## src/rtl/const_encoder_param.sv

```systemverilog
// DMT constellation encoder: splits a DW-bit word stream into per-bin bit groups from a bit-loading table and maps each group to signed QAM (x,y).
// Latency: point valid 1 cycle after CHECK has enough bits (min 3 cycles/point); holds point until xy_ack_i; input_ready_o drops when the buffer cannot take a word.
// Optional odd loading (b=1,3) enabled by defining CONST_ENC_ODD_B_EN.
module const_encoder_param #(
   parameter int NUM_BINS = 256,
   parameter int MAX_B    = 14,
   parameter int BW       = 4,
   parameter int DW       = 16,
   parameter int XYW      = 9,
   localparam int AW      = $clog2(NUM_BINS)
) (
   input  logic                  clk,
   input  logic                  reset,
   input  logic                  en_i,
   input  logic                  we_conf_i,
   input  logic [AW-1:0]         conf_addr_i,
   input  logic [BW-1:0]         conf_data_i,
   output logic                  input_ready_o,
   input  logic                  we_data_i,
   input  logic [DW-1:0]         data_i,
   output logic                  xy_ready_o,
   input  logic                  xy_ack_i,
   output logic [AW-1:0]         bin_num_o,
   output logic signed [XYW-1:0] x_o,
   output logic signed [XYW-1:0] y_o,
   output logic                  sym_done_o
);

   localparam int BUF_W = DW + MAX_B;
   localparam int CW    = $clog2(BUF_W + 1);
   localparam int VW    = 1 << BW;

   localparam logic [1:0] S_IDLE  = 2'd0;
   localparam logic [1:0] S_FETCH = 2'd1;
   localparam logic [1:0] S_CHECK = 2'd2;
   localparam logic [1:0] S_HOLD  = 2'd3;

   logic [BW-1:0]    tbl [NUM_BINS];
   logic [BW-1:0]    b_q;
   logic [1:0]       state_q, state_d;
   logic [AW-1:0]    bin_cnt_q, bin_cnt_d;
   logic [BUF_W-1:0] buf_q, buf_d, shifted;
   logic [CW-1:0]    cnt_q, cnt_d, cnt_after;
   logic [XYW-1:0]   x_q, x_d, y_q, y_d, map_x, map_y;
   logic             rdy_q, rdy_d, done_q, done_d;
   logic             conf_ok, push, pop, advance;
   logic [VW-1:0]    v;
   logic [BW-1:0]    b_m1, b_m2, nbits;
   logic             x_sgn, y_sgn;

   always_comb begin
      conf_ok = (conf_data_i <= BW'(MAX_B)) && !conf_data_i[0];
`ifdef CONST_ENC_ODD_B_EN
      if (conf_data_i == BW'(1) || conf_data_i == BW'(3)) conf_ok = 1'b1;
`endif
   end

   // Table is deliberately not reset; the read port runs every cycle.
   always_ff @(posedge clk) begin
      if (we_conf_i && !en_i && conf_ok) tbl[conf_addr_i] <= conf_data_i;
      b_q <= tbl[bin_cnt_q];
   end

   assign input_ready_o = (cnt_q <= CW'(BUF_W - DW));
   assign push          = we_data_i && input_ready_o;

   always_comb begin
      v            = '0;
      v[MAX_B-1:0] = buf_q[MAX_B-1:0];
      b_m1         = b_q - BW'(1);
      b_m2         = b_q - BW'(2);
      nbits        = b_q >> 1;
      x_sgn        = v[b_m1];
`ifdef CONST_ENC_ODD_B_EN
      y_sgn        = b_q[0] ? v[b_m1] : v[b_m2];
`else
      y_sgn        = v[b_m2];
`endif
      map_x = '0;
      map_y = '0;
      for (int k = 0; k < XYW; k++) begin
         if (k == 0) begin
            map_x[k] = 1'b1;
            map_y[k] = 1'b1;
         end else if (k <= int'(nbits)) begin
            map_x[k] = v[BW'(2*k-1)];
            map_y[k] = v[BW'(2*k-2)];
         end else begin
            map_x[k] = x_sgn;
            map_y[k] = y_sgn;
         end
      end
   end

   always_comb begin
      state_d   = state_q;
      bin_cnt_d = bin_cnt_q;
      rdy_d     = rdy_q;
      done_d    = 1'b0;
      x_d       = x_q;
      y_d       = y_q;
      pop       = 1'b0;
      advance   = 1'b0;
      case (state_q)
         S_IDLE:  if (en_i) state_d = S_FETCH;
         S_FETCH: state_d = S_CHECK;
         S_CHECK: begin
            if (b_q == '0) begin
               advance = 1'b1;
            end else if (CW'(b_q) <= cnt_q) begin
               pop     = 1'b1;
               x_d     = map_x;
               y_d     = map_y;
               rdy_d   = 1'b1;
               state_d = S_HOLD;
            end
         end
         S_HOLD: begin
            if (xy_ack_i) begin
               rdy_d   = 1'b0;
               advance = 1'b1;
            end
         end
         default: state_d = S_IDLE;
      endcase

      if (advance) begin
         state_d = S_FETCH;
         if (bin_cnt_q == AW'(NUM_BINS - 1)) begin
            bin_cnt_d = '0;
            done_d    = 1'b1;
         end else begin
            bin_cnt_d = bin_cnt_q + AW'(1);
         end
      end

      // Pop uses the old LSBs; a same-cycle word lands right above what remains.
      shifted   = pop ? (buf_q >> b_q) : buf_q;
      cnt_after = cnt_q - (pop ? CW'(b_q) : CW'(0));
      buf_d     = shifted;
      cnt_d     = cnt_after;
      if (push) begin
         buf_d = shifted | (BUF_W'(data_i) << cnt_after);
         cnt_d = cnt_after + CW'(DW);
      end

      if (!en_i) begin
         state_d   = S_IDLE;
         bin_cnt_d = '0;
         buf_d     = '0;
         cnt_d     = '0;
         rdy_d     = 1'b0;
         done_d    = 1'b0;
      end
   end

   always_ff @(posedge clk) begin
      if (reset) begin
         state_q   <= S_IDLE;
         bin_cnt_q <= '0;
         buf_q     <= '0;
         cnt_q     <= '0;
         x_q       <= '0;
         y_q       <= '0;
         rdy_q     <= 1'b0;
         done_q    <= 1'b0;
      end else begin
         state_q   <= state_d;
         bin_cnt_q <= bin_cnt_d;
         buf_q     <= buf_d;
         cnt_q     <= cnt_d;
         x_q       <= x_d;
         y_q       <= y_d;
         rdy_q     <= rdy_d;
         done_q    <= done_d;
      end
   end

   assign xy_ready_o = rdy_q;
   assign bin_num_o  = bin_cnt_q;
   assign x_o        = x_q;
   assign y_o        = y_q;
   assign sym_done_o = done_q;

endmodule

```

## config.mk

```make
export PLATFORM = asap7
export DESIGN_NAME = const_encoder_param
export DESIGN_NICKNAME = d
export VERILOG_FILES = /design/src/rtl/const_encoder_param.sv
export SDC_FILE = /design/constraint.sdc
export NUM_CORES = 1
export LEC_CHECK = 0
export BUFFER_PORTS_ARGS = -buffer_cell BUFx2_ASAP7_75t_R
export CORE_UTILIZATION = 35
export CORNER = WC
export CTS_CLUSTER_SIZE = 40
export DETAILED_ROUTE_END_ITERATION = 10
export GPL_TIMING_DRIVEN = 0
export PLACE_DENSITY = 0.48
export SLEW_MARGIN = 20
export SYNTH_ARGS = -nofsm -noshare
export SYNTH_HDL_FRONTEND = slang
export SYNTH_SLANG_ARGS = --single-unit
```

## constraint.sdc

```tcl
# times in ps, capacitances in fF
create_clock -name clk -period 1070 [get_ports clk]
set_clock_uncertainty 5 [all_clocks]
set_input_delay 53.5 -clock clk [delete_from_list [all_inputs] [get_ports clk]]
set_output_delay 53.5 -clock clk [all_outputs]
set_load 1 [all_outputs]
```

Word level (Yosys, flattened, before mapping)
Memory sizes are Yosys's and may differ from the RTL's. A register that Yosys moved wholly into a read port is not among the register bits.
Index checks and enable logic that the tools add are counted.
{"block": "classes", "n_addsub": 5, "n_lt_le_gt_ge": 13, "eq_ne": 9, "n_shift": 2, "n_mux": 42, "bitwise_logic": 4, "n_reduce_logical": 18}
{"op": "2-to-1 mux 30 bit", "n": 2}
{"op": "2-to-1 mux 1 bit", "n": 30}
{"op": "bitwise OR 30 bit", "n": 1}
{"op": "left shift 16 x 5 -> 30 bit", "n": 1}
{"op": "right shift 30 x 4 -> 30 bit", "n": 1}
{"op": "less-or-equal comparator 3 bit, first input constant", "n": 4}
{"op": "< comparator 4 x 5 -> 1 bit, second input constant", "n": 2}
{"op": "AND reduction 3 bit", "n": 3}
{"op": "adder 8 x 1 -> 8 bit, second input constant", "n": 1}
{"op": "binary-select mux 1 bit (select 4 bit)", "n": 2}
{"op": "== test 8 bit, second input constant", "n": 1}
{"op": "2-to-1 mux 8 bit", "n": 1}
{"op": "less-or-equal comparator 2 x 3 -> 1 bit, first input constant", "n": 2}
{"op": "inequality test 2 bit, second input constant", "n": 3}
{"op": "inequality test 3 bit, second input constant", "n": 2}
{"op": "one-hot mux 2 bit (3 select lines)", "n": 1}
{"op": "OR reduction 3 bit", "n": 2}
{"op": "adder 5 bit, second input constant", "n": 1}
{"op": "less-or-equal comparator 4 x 5 -> 1 bit", "n": 1}
{"op": "less-or-equal comparator 5 x 4 -> 1 bit, second input constant", "n": 1}
{"op": "2-to-1 mux 5 bit", "n": 1}
{"op": "subtractor 5 x 4 -> 5 bit", "n": 1}
{"op": "== test 2 bit, second input constant", "n": 2}
{"op": "less-or-equal comparator 4 x 3 -> 1 bit, first input constant", "n": 1}
{"op": "other kinds (18)", "n": 26}
{"block": "word_totals", "ff_bits": 65, "ramBits": 1024, "inputBits": 34, "output_inout_bits": 29, "memories": 1}
{"memory": "tbl", "depth": 256, "word_bits": 4, "read_ports": 1, "rd_clocked_by_memory_dff": 1, "wr": 1, "line": "38", "rtl": "logic [BW-1:0] tbl [NUM_BINS];"}

Logic depth before layout (Yosys ltp)
Gate-level depths: netlist (run 1).
{"block": "depth", "depth_word": 9, "ltp_mapped": 17, "ltp_nobuf": 13}

Worst setup path before layout (run 1)
No wires, ideal clock.
{"block": "synth_timing", "path_kind": "flip-flop to flip-flop", "startpoint": "register b_q[2], read port of tbl", "endpoint": "register buf_q[22]", "setup_ps": 9.2, "arrival_time_ps": 826.1, "slack_ps": 229.7, "stages_incl_launch_ff": 16, "period_less_slack_ps": 840.3, "path_cell_list": "DFFHQNx1 -> BUFx3 -> AO221x1 -> AO221x1 -> AND2x2 -> BUFx2 -> AND3x1 -> FAx1 -> INVx1 -> BUFx2 -> NAND2x1 -> AOI22x1 -> OR3x1 -> AO222x2 -> AND2x2 -> OA21x2"}
{"block": "synth_via", "elab_chain_cells": 9, "word_cells_on_any_way": 12, "cone_classes": "1 x add/sub; 1 x order compare; 2 x shift; 6 x mux; 1 x bitwise; 1 x reduce/logical"}
{"element": "start: declaration", "line": "39", "rtl": "logic [BW-1:0] b_q;"}
{"element": "less-or-equal comparator 4 x 5 -> 1 bit", "line": "110", "rtl": "end else if (CW'(b_q) <= cnt_q) begin"}
{"element": "2-to-1 mux 1 bit", "line": "110"}
{"element": "2-to-1 mux 1 bit *", "line": "108", "rtl": "if (b_q == '0) begin"}
{"element": "2-to-1 mux 1 bit *", "line": "104", "rtl": "case (state_q)"}
{"element": "2-to-1 mux 4 bit *", "line": "139", "rtl": "cnt_after = cnt_q - (pop ? CW'(b_q) : CW'(0));"}
{"element": "subtractor 5 x 4 -> 5 bit *", "line": "139"}
{"element": "named net cnt_after[1]", "line": "43", "rtl": "logic [CW-1:0] cnt_q, cnt_d, cnt_after;"}
{"element": "left shift 16 x 5 -> 30 bit *", "line": "143", "rtl": "buf_d = shifted | (BUF_W'(data_i) << cnt_after);"}
{"element": "bitwise OR 30 bit *", "line": "143"}
{"element": "2-to-1 mux 30 bit *", "line": "142", "rtl": "if (push) begin"}
{"element": "end signal: assignment", "line": "170", "rtl": "buf_q <= buf_d;"}
{"element": "end: declaration", "line": "42", "rtl": "logic [BUF_W-1:0] buf_q, buf_d, shifted;"}
The timed path passes the listed nets; every way through them passes the cells marked *.
A chain may end at the register's enable or synchronous reset.

Worst setup path in the final report (run 1)
{"block": "layout_timing", "startpoint": "register b_q[2], read port of tbl", "endpoint": "register buf_q[10]"}
Same word-level chain as after synthesis.

==> results of run 1 <==
==> per-stage QoR <==
stage,hold WS (ps),area [sq um],setup WS [ps],std cells
after floorplan,53.5,773,230,6320
after global placement,70.6,790,27.2,6808
after detailed placement,71.7,791,34.3,6816
after CTS,5.16,830,32.9,6949
after global routing,12.6,831,89.1,6952
final,22.6,831,107,6952
==> cell type report <==
type                       count  area share
clock buffer                 108      0.0441
multi-input combinational   4217       0.478
clock inverter                13     0.00237
sequential                  1086       0.381
inverter                     538      0.0284
timing repair buffer          78     0.00764
tap                          433      0.0152
buffer                       479      0.0433
==> per-layer routing <==
metal	routed length, microns	up-vias
M1	-	21400
M2	12600	36700
M6	3	2
M4	4610	564
M7	1	-
M3	15900	5355
M5	983	12
==> critical path: stages, from the launching register on <==
cell and delay (ps):
DFFHQNx1 103, BUFx3 60, AO221x1 57, AO221x1 66, AND2x2 63, BUFx2 68, AND3x1 45, FAx1 85
BUFx3 44, INVx1 41, BUFx2 67, AND4x1 53, OR3x1 42, OA222x2 64, AO221x1 42, AND2x2 29
==> registers in the layout, summed over array words and instances, names as in the netlist <==
signal,count
xy_ready_o,1
tbl,1024
state_q,2
cnt_q,5
b_q,4
bin_num_o,8
buf_q,30
sym_done_o,1
x_o,6
y_o,5
==> worst min path at each step <==
stage | slack [ps] | cells past startpoint | start | endpoint
finish | 23 | 5 | reset | x_o[2]
global route | 13 | 4 | data_i[15] | buf_q[22]
CTS | 5 | 5 | reset | y_o[3]
detailed placement | 72 | 1 | tbl[122][0] | tbl[122][0]
global placement | 71 | 1 | tbl[110][0] | tbl[110][0]
floorplan | 53 | 1 | en_i | cnt_q[1]
==> placed cells by master, fill, tap and decap left out, types with 6 or more instances in the layout <==
| cell type | instances |
|---|---|
| INVx1 | 533 |
| NOR2x1 | 689 |
| AOI21x1 | 62 |
| NAND2x1 | 753 |
| AO221x1 | 24 |
| BUFx16f | 9 |
| INVx3 | 9 |
| AO22x1 | 6 |
| BUFx2 | 517 |
| AOI211x1 | 14 |
| OA21x2 | 241 |
| AND4x1 | 19 |
| BUFx3 | 35 |
| BUFx6f | 6 |
| BUFx24 | 68 |
| AND2x2 | 336 |
| OAI21x1 | 32 |
| OR3x1 | 322 |
| AO32x1 | 6 |
| BUFx4f | 17 |
| AND3x1 | 339 |
| OR2x2 | 32 |
| DFFHQNx1 | 1086 |
| OA211x2 | 529 |
| BUFx10 | 12 |
| AO21x1 | 774 |
==> cell families (layout without fill, tap and decap cells) <==
group,after synthesis,count (layout),share of synthesized area
AOI/OAI and AO/OA,1709,1709,0.228
xor gates and xnor gates,8,8,0.00168
buffers and inverters,1017,1216,0.0771
adders and majority gates,3,3,0.000604
and+or+nand+nor,2497,2497,0.283
DFF,1086,1086,0.410
==> where the power goes <==
part           switching [mW]  internal (mW)  leakage [nW]
registers              0.0165          0.982          3430
logic                  0.0610         0.0517          7390
clock network           0.373          0.603           829
total                   0.450           1.64         11700
==> timing repair <==
item	in CTS	in global routing
hold buffers	12	0
setup endpoints to repair	0	4
setup buffers	0	1
hold endpoints to repair	61	0
==> reports/metrics.csv, run 1 <==
metric,value,unit
vias in the first global route,49900,
clock sinks,1086,
grt total ovfl,0,
synthesized area per cell,0.122,sq um
period utilisation layout,0.900,
routability cong.,0.658,
worst setup path endpoint,buf_q[10],
pin count of the biggest net entering global routing,23,
top-count cell post-synth,DFFHQNx1,
Final setup viols,0,
post-DR vias/cell,9.21,
Synth Instances,6320,
syn nets,6355,
Max Slew Vio Count,0,
Die Wd,49.0,microns
number of port buffers,55,
CTS H-tree depth,3,
reg2reg path depth,15,
Post-synth ARST share,0,
clk slew on worst S/H paths,22,ps
# DRC,0,
Nets,6504,
CP Max Fanout,10,
Seq cells post-synth,1086,
sequential fraction of the synthesis area,0.410,
area of the mapped netlist,773,sq um
share of the synthesized area in the top cell type,0.410,
Max VDD drop,1.52,mV
multi-input logic area,397,sq um
worst path required time,1172,ps
Power Dens Cells,2530,nW/um^2
Register Area,317,sq um
DIE AREA,2400,sq um
synth cell count leaders,"DFFHQNx1 (1086), AO21x1 (774), NAND2x1 (753)",
Chip Height,49.0,microns
routed length per instance,4.90,microns
crit path launch type,flip-flop,
Least-Margin Pin Slew,235,ps
CTS tree,built,
Crit Reg-Reg Endpoint,buf_q[10],
Ports,63,
setup_tns,0,ps
share of cells above drive strength 1,0.283,
area of the core,2190,sq um
Top Usage Layer GRT,M2,
Tmin final,963,ps
area delta synth->final,7.45,%
Worst Setup Path Type,flip-flop to flip-flop,
Routed Antenna Nets,0,
First DRT Iteration DRCs,1514,
Crit Reg-Reg Startpoint,b_q[2],
"top cells by area, synth","DFFHQNx1 (41%), AO21x1 (8.8%), NAND2x1 (8.5%), OA211x2 (8.0%), NOR2x1 (7.8%)",
leading area contributor after synthesis,DFFHQNx1,
GR Util M4,0.0772,
detailed placement HPWL,23.4,mm
Num CTS Buffers,69,
CP endpoint kind,flip-flop,
number of diodes,0,
CP Data Arrival Time,1065,ps
Leak,11700,nW
unique cell type count in the Yosys netlist,43,
ys flop type,DFFHQNx1,
M3 usage,0.324,
RSZ-0062 raised after global routing,false,
FMAX,1040,MHz
via count,64000,
post-cts sizing count,0,
Clock Path Buffers,3,
Worst Setup SP,b_q[2],
# fillers,11000,
power after layout,2.10,mW
M2 Use GR,0.367,
Initial Util,0.353,
max-cap viol count,0,
clock latency on the worst-skew pair,137,ps
GRT Total Usage,0.163,
Hold/Removal Path Class,primary input to flip-flop,
final hold violations,0,
num rows,173,
fin util,0.379,
slew margin rel.,0.265,
total wire length,34.1,mm
Ys Warns,1,
status,finished clean,
Pre-antenna DRT Iters,4,
CTS root buf,BUFx16f,
FF-to-FF setup slack,107,ps
first-pass GRT wire length,43.0,mm
No activity file was read; power rests on OpenSTA's default activity.
==> run 2, diff against run 1 <==
Settings changed: RECOVER_POWER from default to 50.
==> run 2 against run 1 <==
  * Final cell count stayed put
  * Routed wire length about the same
  * Sequential share of layout area about the same
  * Clock power about the same
  * Combinational power about the same
  * First-iteration DRC count fell by 2.6%
  * Global-route usage unchanged
  * Largest cell class unchanged
==> reports/metrics.csv, run 2 (synthesis gave the netlist of run 1 again) <==
metric,value,unit,change
Switching Power,450,uW,about the same
vias in the first global route,49900,,unchanged
clock sinks,1086,,unchanged
Comb pwr share,0.057,,about the same
crit path launch type,flip-flop,,
most frequent CP cell,AO221x1,,
worst path required time,1173,ps,about the same
switching part of the total,0.214,,about the same
Max Slew Vio Count,0,,unchanged
number of port buffers,55,,unchanged
Nets,6504,,unchanged
CTS root buf,BUFx16f,,
First DRT Iteration DRCs,1475,,-2.6%
crit-path cells,BUFx3 > AO221x1 > AO221x1 > AND2x2 > BUFx2 > AND3x1 > FAx1 > BUFx3 > INVx1 > BUFx2 > AND4x1 > OR3x1 > OA222x2 > AO221x1 > AND2x2,,
CP Max Fanout,10,,unchanged
Hold/Removal Path Class,primary input to flip-flop,,
most frequent cells in the layout,"DFFHQNx1 (1086), AO21x1 (774), NAND2x1 (753)",,
Finished Layout Cells,6952,,unchanged
pin count of the biggest net entering global routing,23,,unchanged
"commonest non-fill, non-tap cell in the layout",DFFHQNx1,,
post-cts sizing count,0,,unchanged
clk slew on worst S/H paths,22,ps,about the same
number of diodes,0,,unchanged
Power Dens Cells,2530,nW/um^2,about the same
clock share of power,0.465,,about the same
area delta synth->final,7.41,%,about the same
Pre-antenna DRT Iters,4,,unchanged
RSZ-0062 raised after global routing,false,,
Final setup viols,0,,unchanged
Worst Setup Path Type,flip-flop to flip-flop,,
post-DR vias/cell,9.21,,about the same
pre-CTS setup slack,34.3,ps,unchanged
CP Data Arrival Time,1066,ps,about the same
# fillers,11000,,+0.018%
CTS tree,built,,
Initial Util,0.353,,unchanged
Die Wd,49.0,microns,unchanged
num rows,173,,unchanged
share of cells above drive strength 1,0.283,,about the same
max-cap viol count,0,,unchanged
Leak,11600,nW,-0.13%
GRT Total Usage,0.163,,unchanged
Chip Height,49.0,microns,unchanged
WHS,22.7,ps,+0.0656 ps
routed length per instance,4.90,microns,about the same
Tmin final,963,ps,-0.0120 ps
total wire length,34.1,mm,about the same
sequential share of power,0.477,,about the same
Worst path max stage delay,103,ps,about the same
Cells after DPL,6816,,unchanged
FMAX,1040,MHz,about the same
Max VDD drop,1.52,mV,about the same
Routed Antenna Nets,0,,unchanged
clock latency on the worst-skew pair,137,ps,about the same
Clock Path Buffers,3,,unchanged
via count,64000,,+0.0047%
grt total ovfl,0,,unchanged
final hold violations,0,,unchanged
Ports,63,,unchanged
max FFs per register,1024,,unchanged
Hold Path Depth,5,,unchanged
setup_tns,0,ps,unchanged
area of the core,2190,sq um,unchanged
slew margin rel.,0.261,,-0.00384
status,finished clean,,
detailed placement HPWL,23.4,mm,unchanged
Critical-path top delay cell,DFFHQNx1,,
period utilisation layout,0.900,,about the same
CTS H-tree depth,3,,unchanged
Int Pwr,1.64,mW,about the same
CP endpoint kind,flip-flop,,
PnR worst setup slack,107,ps,+0.0120 ps
Num CTS Buffers,69,,unchanged
routability cong.,0.658,,unchanged
# DRC,0,,unchanged
DIE AREA,2400,sq um,unchanged
first-pass GRT wire length,43.0,mm,unchanged
Biggest register,tbl,,
reg2reg path depth,15,,unchanged
Least-Margin Pin Slew,236,ps,+1.23 ps
run 2: cell types whose count changed in the layout (fill, tap and decap cells not counted):
cell    change
BUFx2       +8
BUFx3       -3
BUFx4f      -5
INVx1       +1
INVx2       -1
run 2: what timing repair did:
| action | CTS | global route |
|---|---|---|
| hold buffers | 12 | 0 |
| hold endpoints to repair | 61 | 0 |
| setup buffers | 0 | 1 |
| setup endpoints to repair | 0 | 4 |
run 2: path summary, 6_finish.rpt:
check | startpoint | endpoint | slack [ps]
max | b_q[2] | buf_q[10] | 107
min | reset | x_o[2] | 23
max reg2reg | b_q[2] | buf_q[10] | 107
min reg2reg | tbl[74][0] | tbl[74][0] | 72
run 2: power groups by stage:
stage	combinational [mW]	sequential (mW)	clock, mW
2_1_floorplan	0.0925	1.03	0
3_3_place_gp	0.117	1.03	0
3_5_place_dp	0.117	1.03	0
4_1_cts	0.118	1.00	0.974
5_1_grt	0.123	1.00	1.00
6_report	0.120	1.00	0.977
run 2: through the flow:
step                total power [mW]  utilization  cell area, sq um
floorplan                       1.12            -               773
global placement                1.15        0.360               790
detailed placement              1.15        0.361               791
CTS                             2.09        0.379               830
global route                    2.13        0.379               830
finish                          2.10        0.379               830
run 2: final cells by class:
type                       instances  area [sq um]  area share
inverter                         538          23.6      0.0284
sequential                      1086           317       0.381
clock buffer                     108          36.6      0.0441
buffer                           479          35.9      0.0433
tap                              433          12.6      0.0152
timing repair buffer              78          6.11     0.00736
multi-input combinational       4217           397       0.478
clock inverter                    13          1.97     0.00237
run 2: routing by layer:
layer  vias up  global-route usage  wire length, microns
M1       21400                   -                     -
M2       36700               0.367                 12600
M3        5395               0.324                 15800
M4         582              0.0772                  4640
M5          16              0.0308                   995
M6           0                   0                     8
M7           -                   0                     0
run 2: critical path, delay by kind of cell, from the launching register on:
kind | cells | cell delay, ps
AO/OA/AOI/OAI | 4 | 230
adder cells (fa/ha/maj) | 1 | 86
buffers and inverters | 5 | 278
flip-flops | 1 | 103
AND/OR/NAND/NOR | 5 | 231
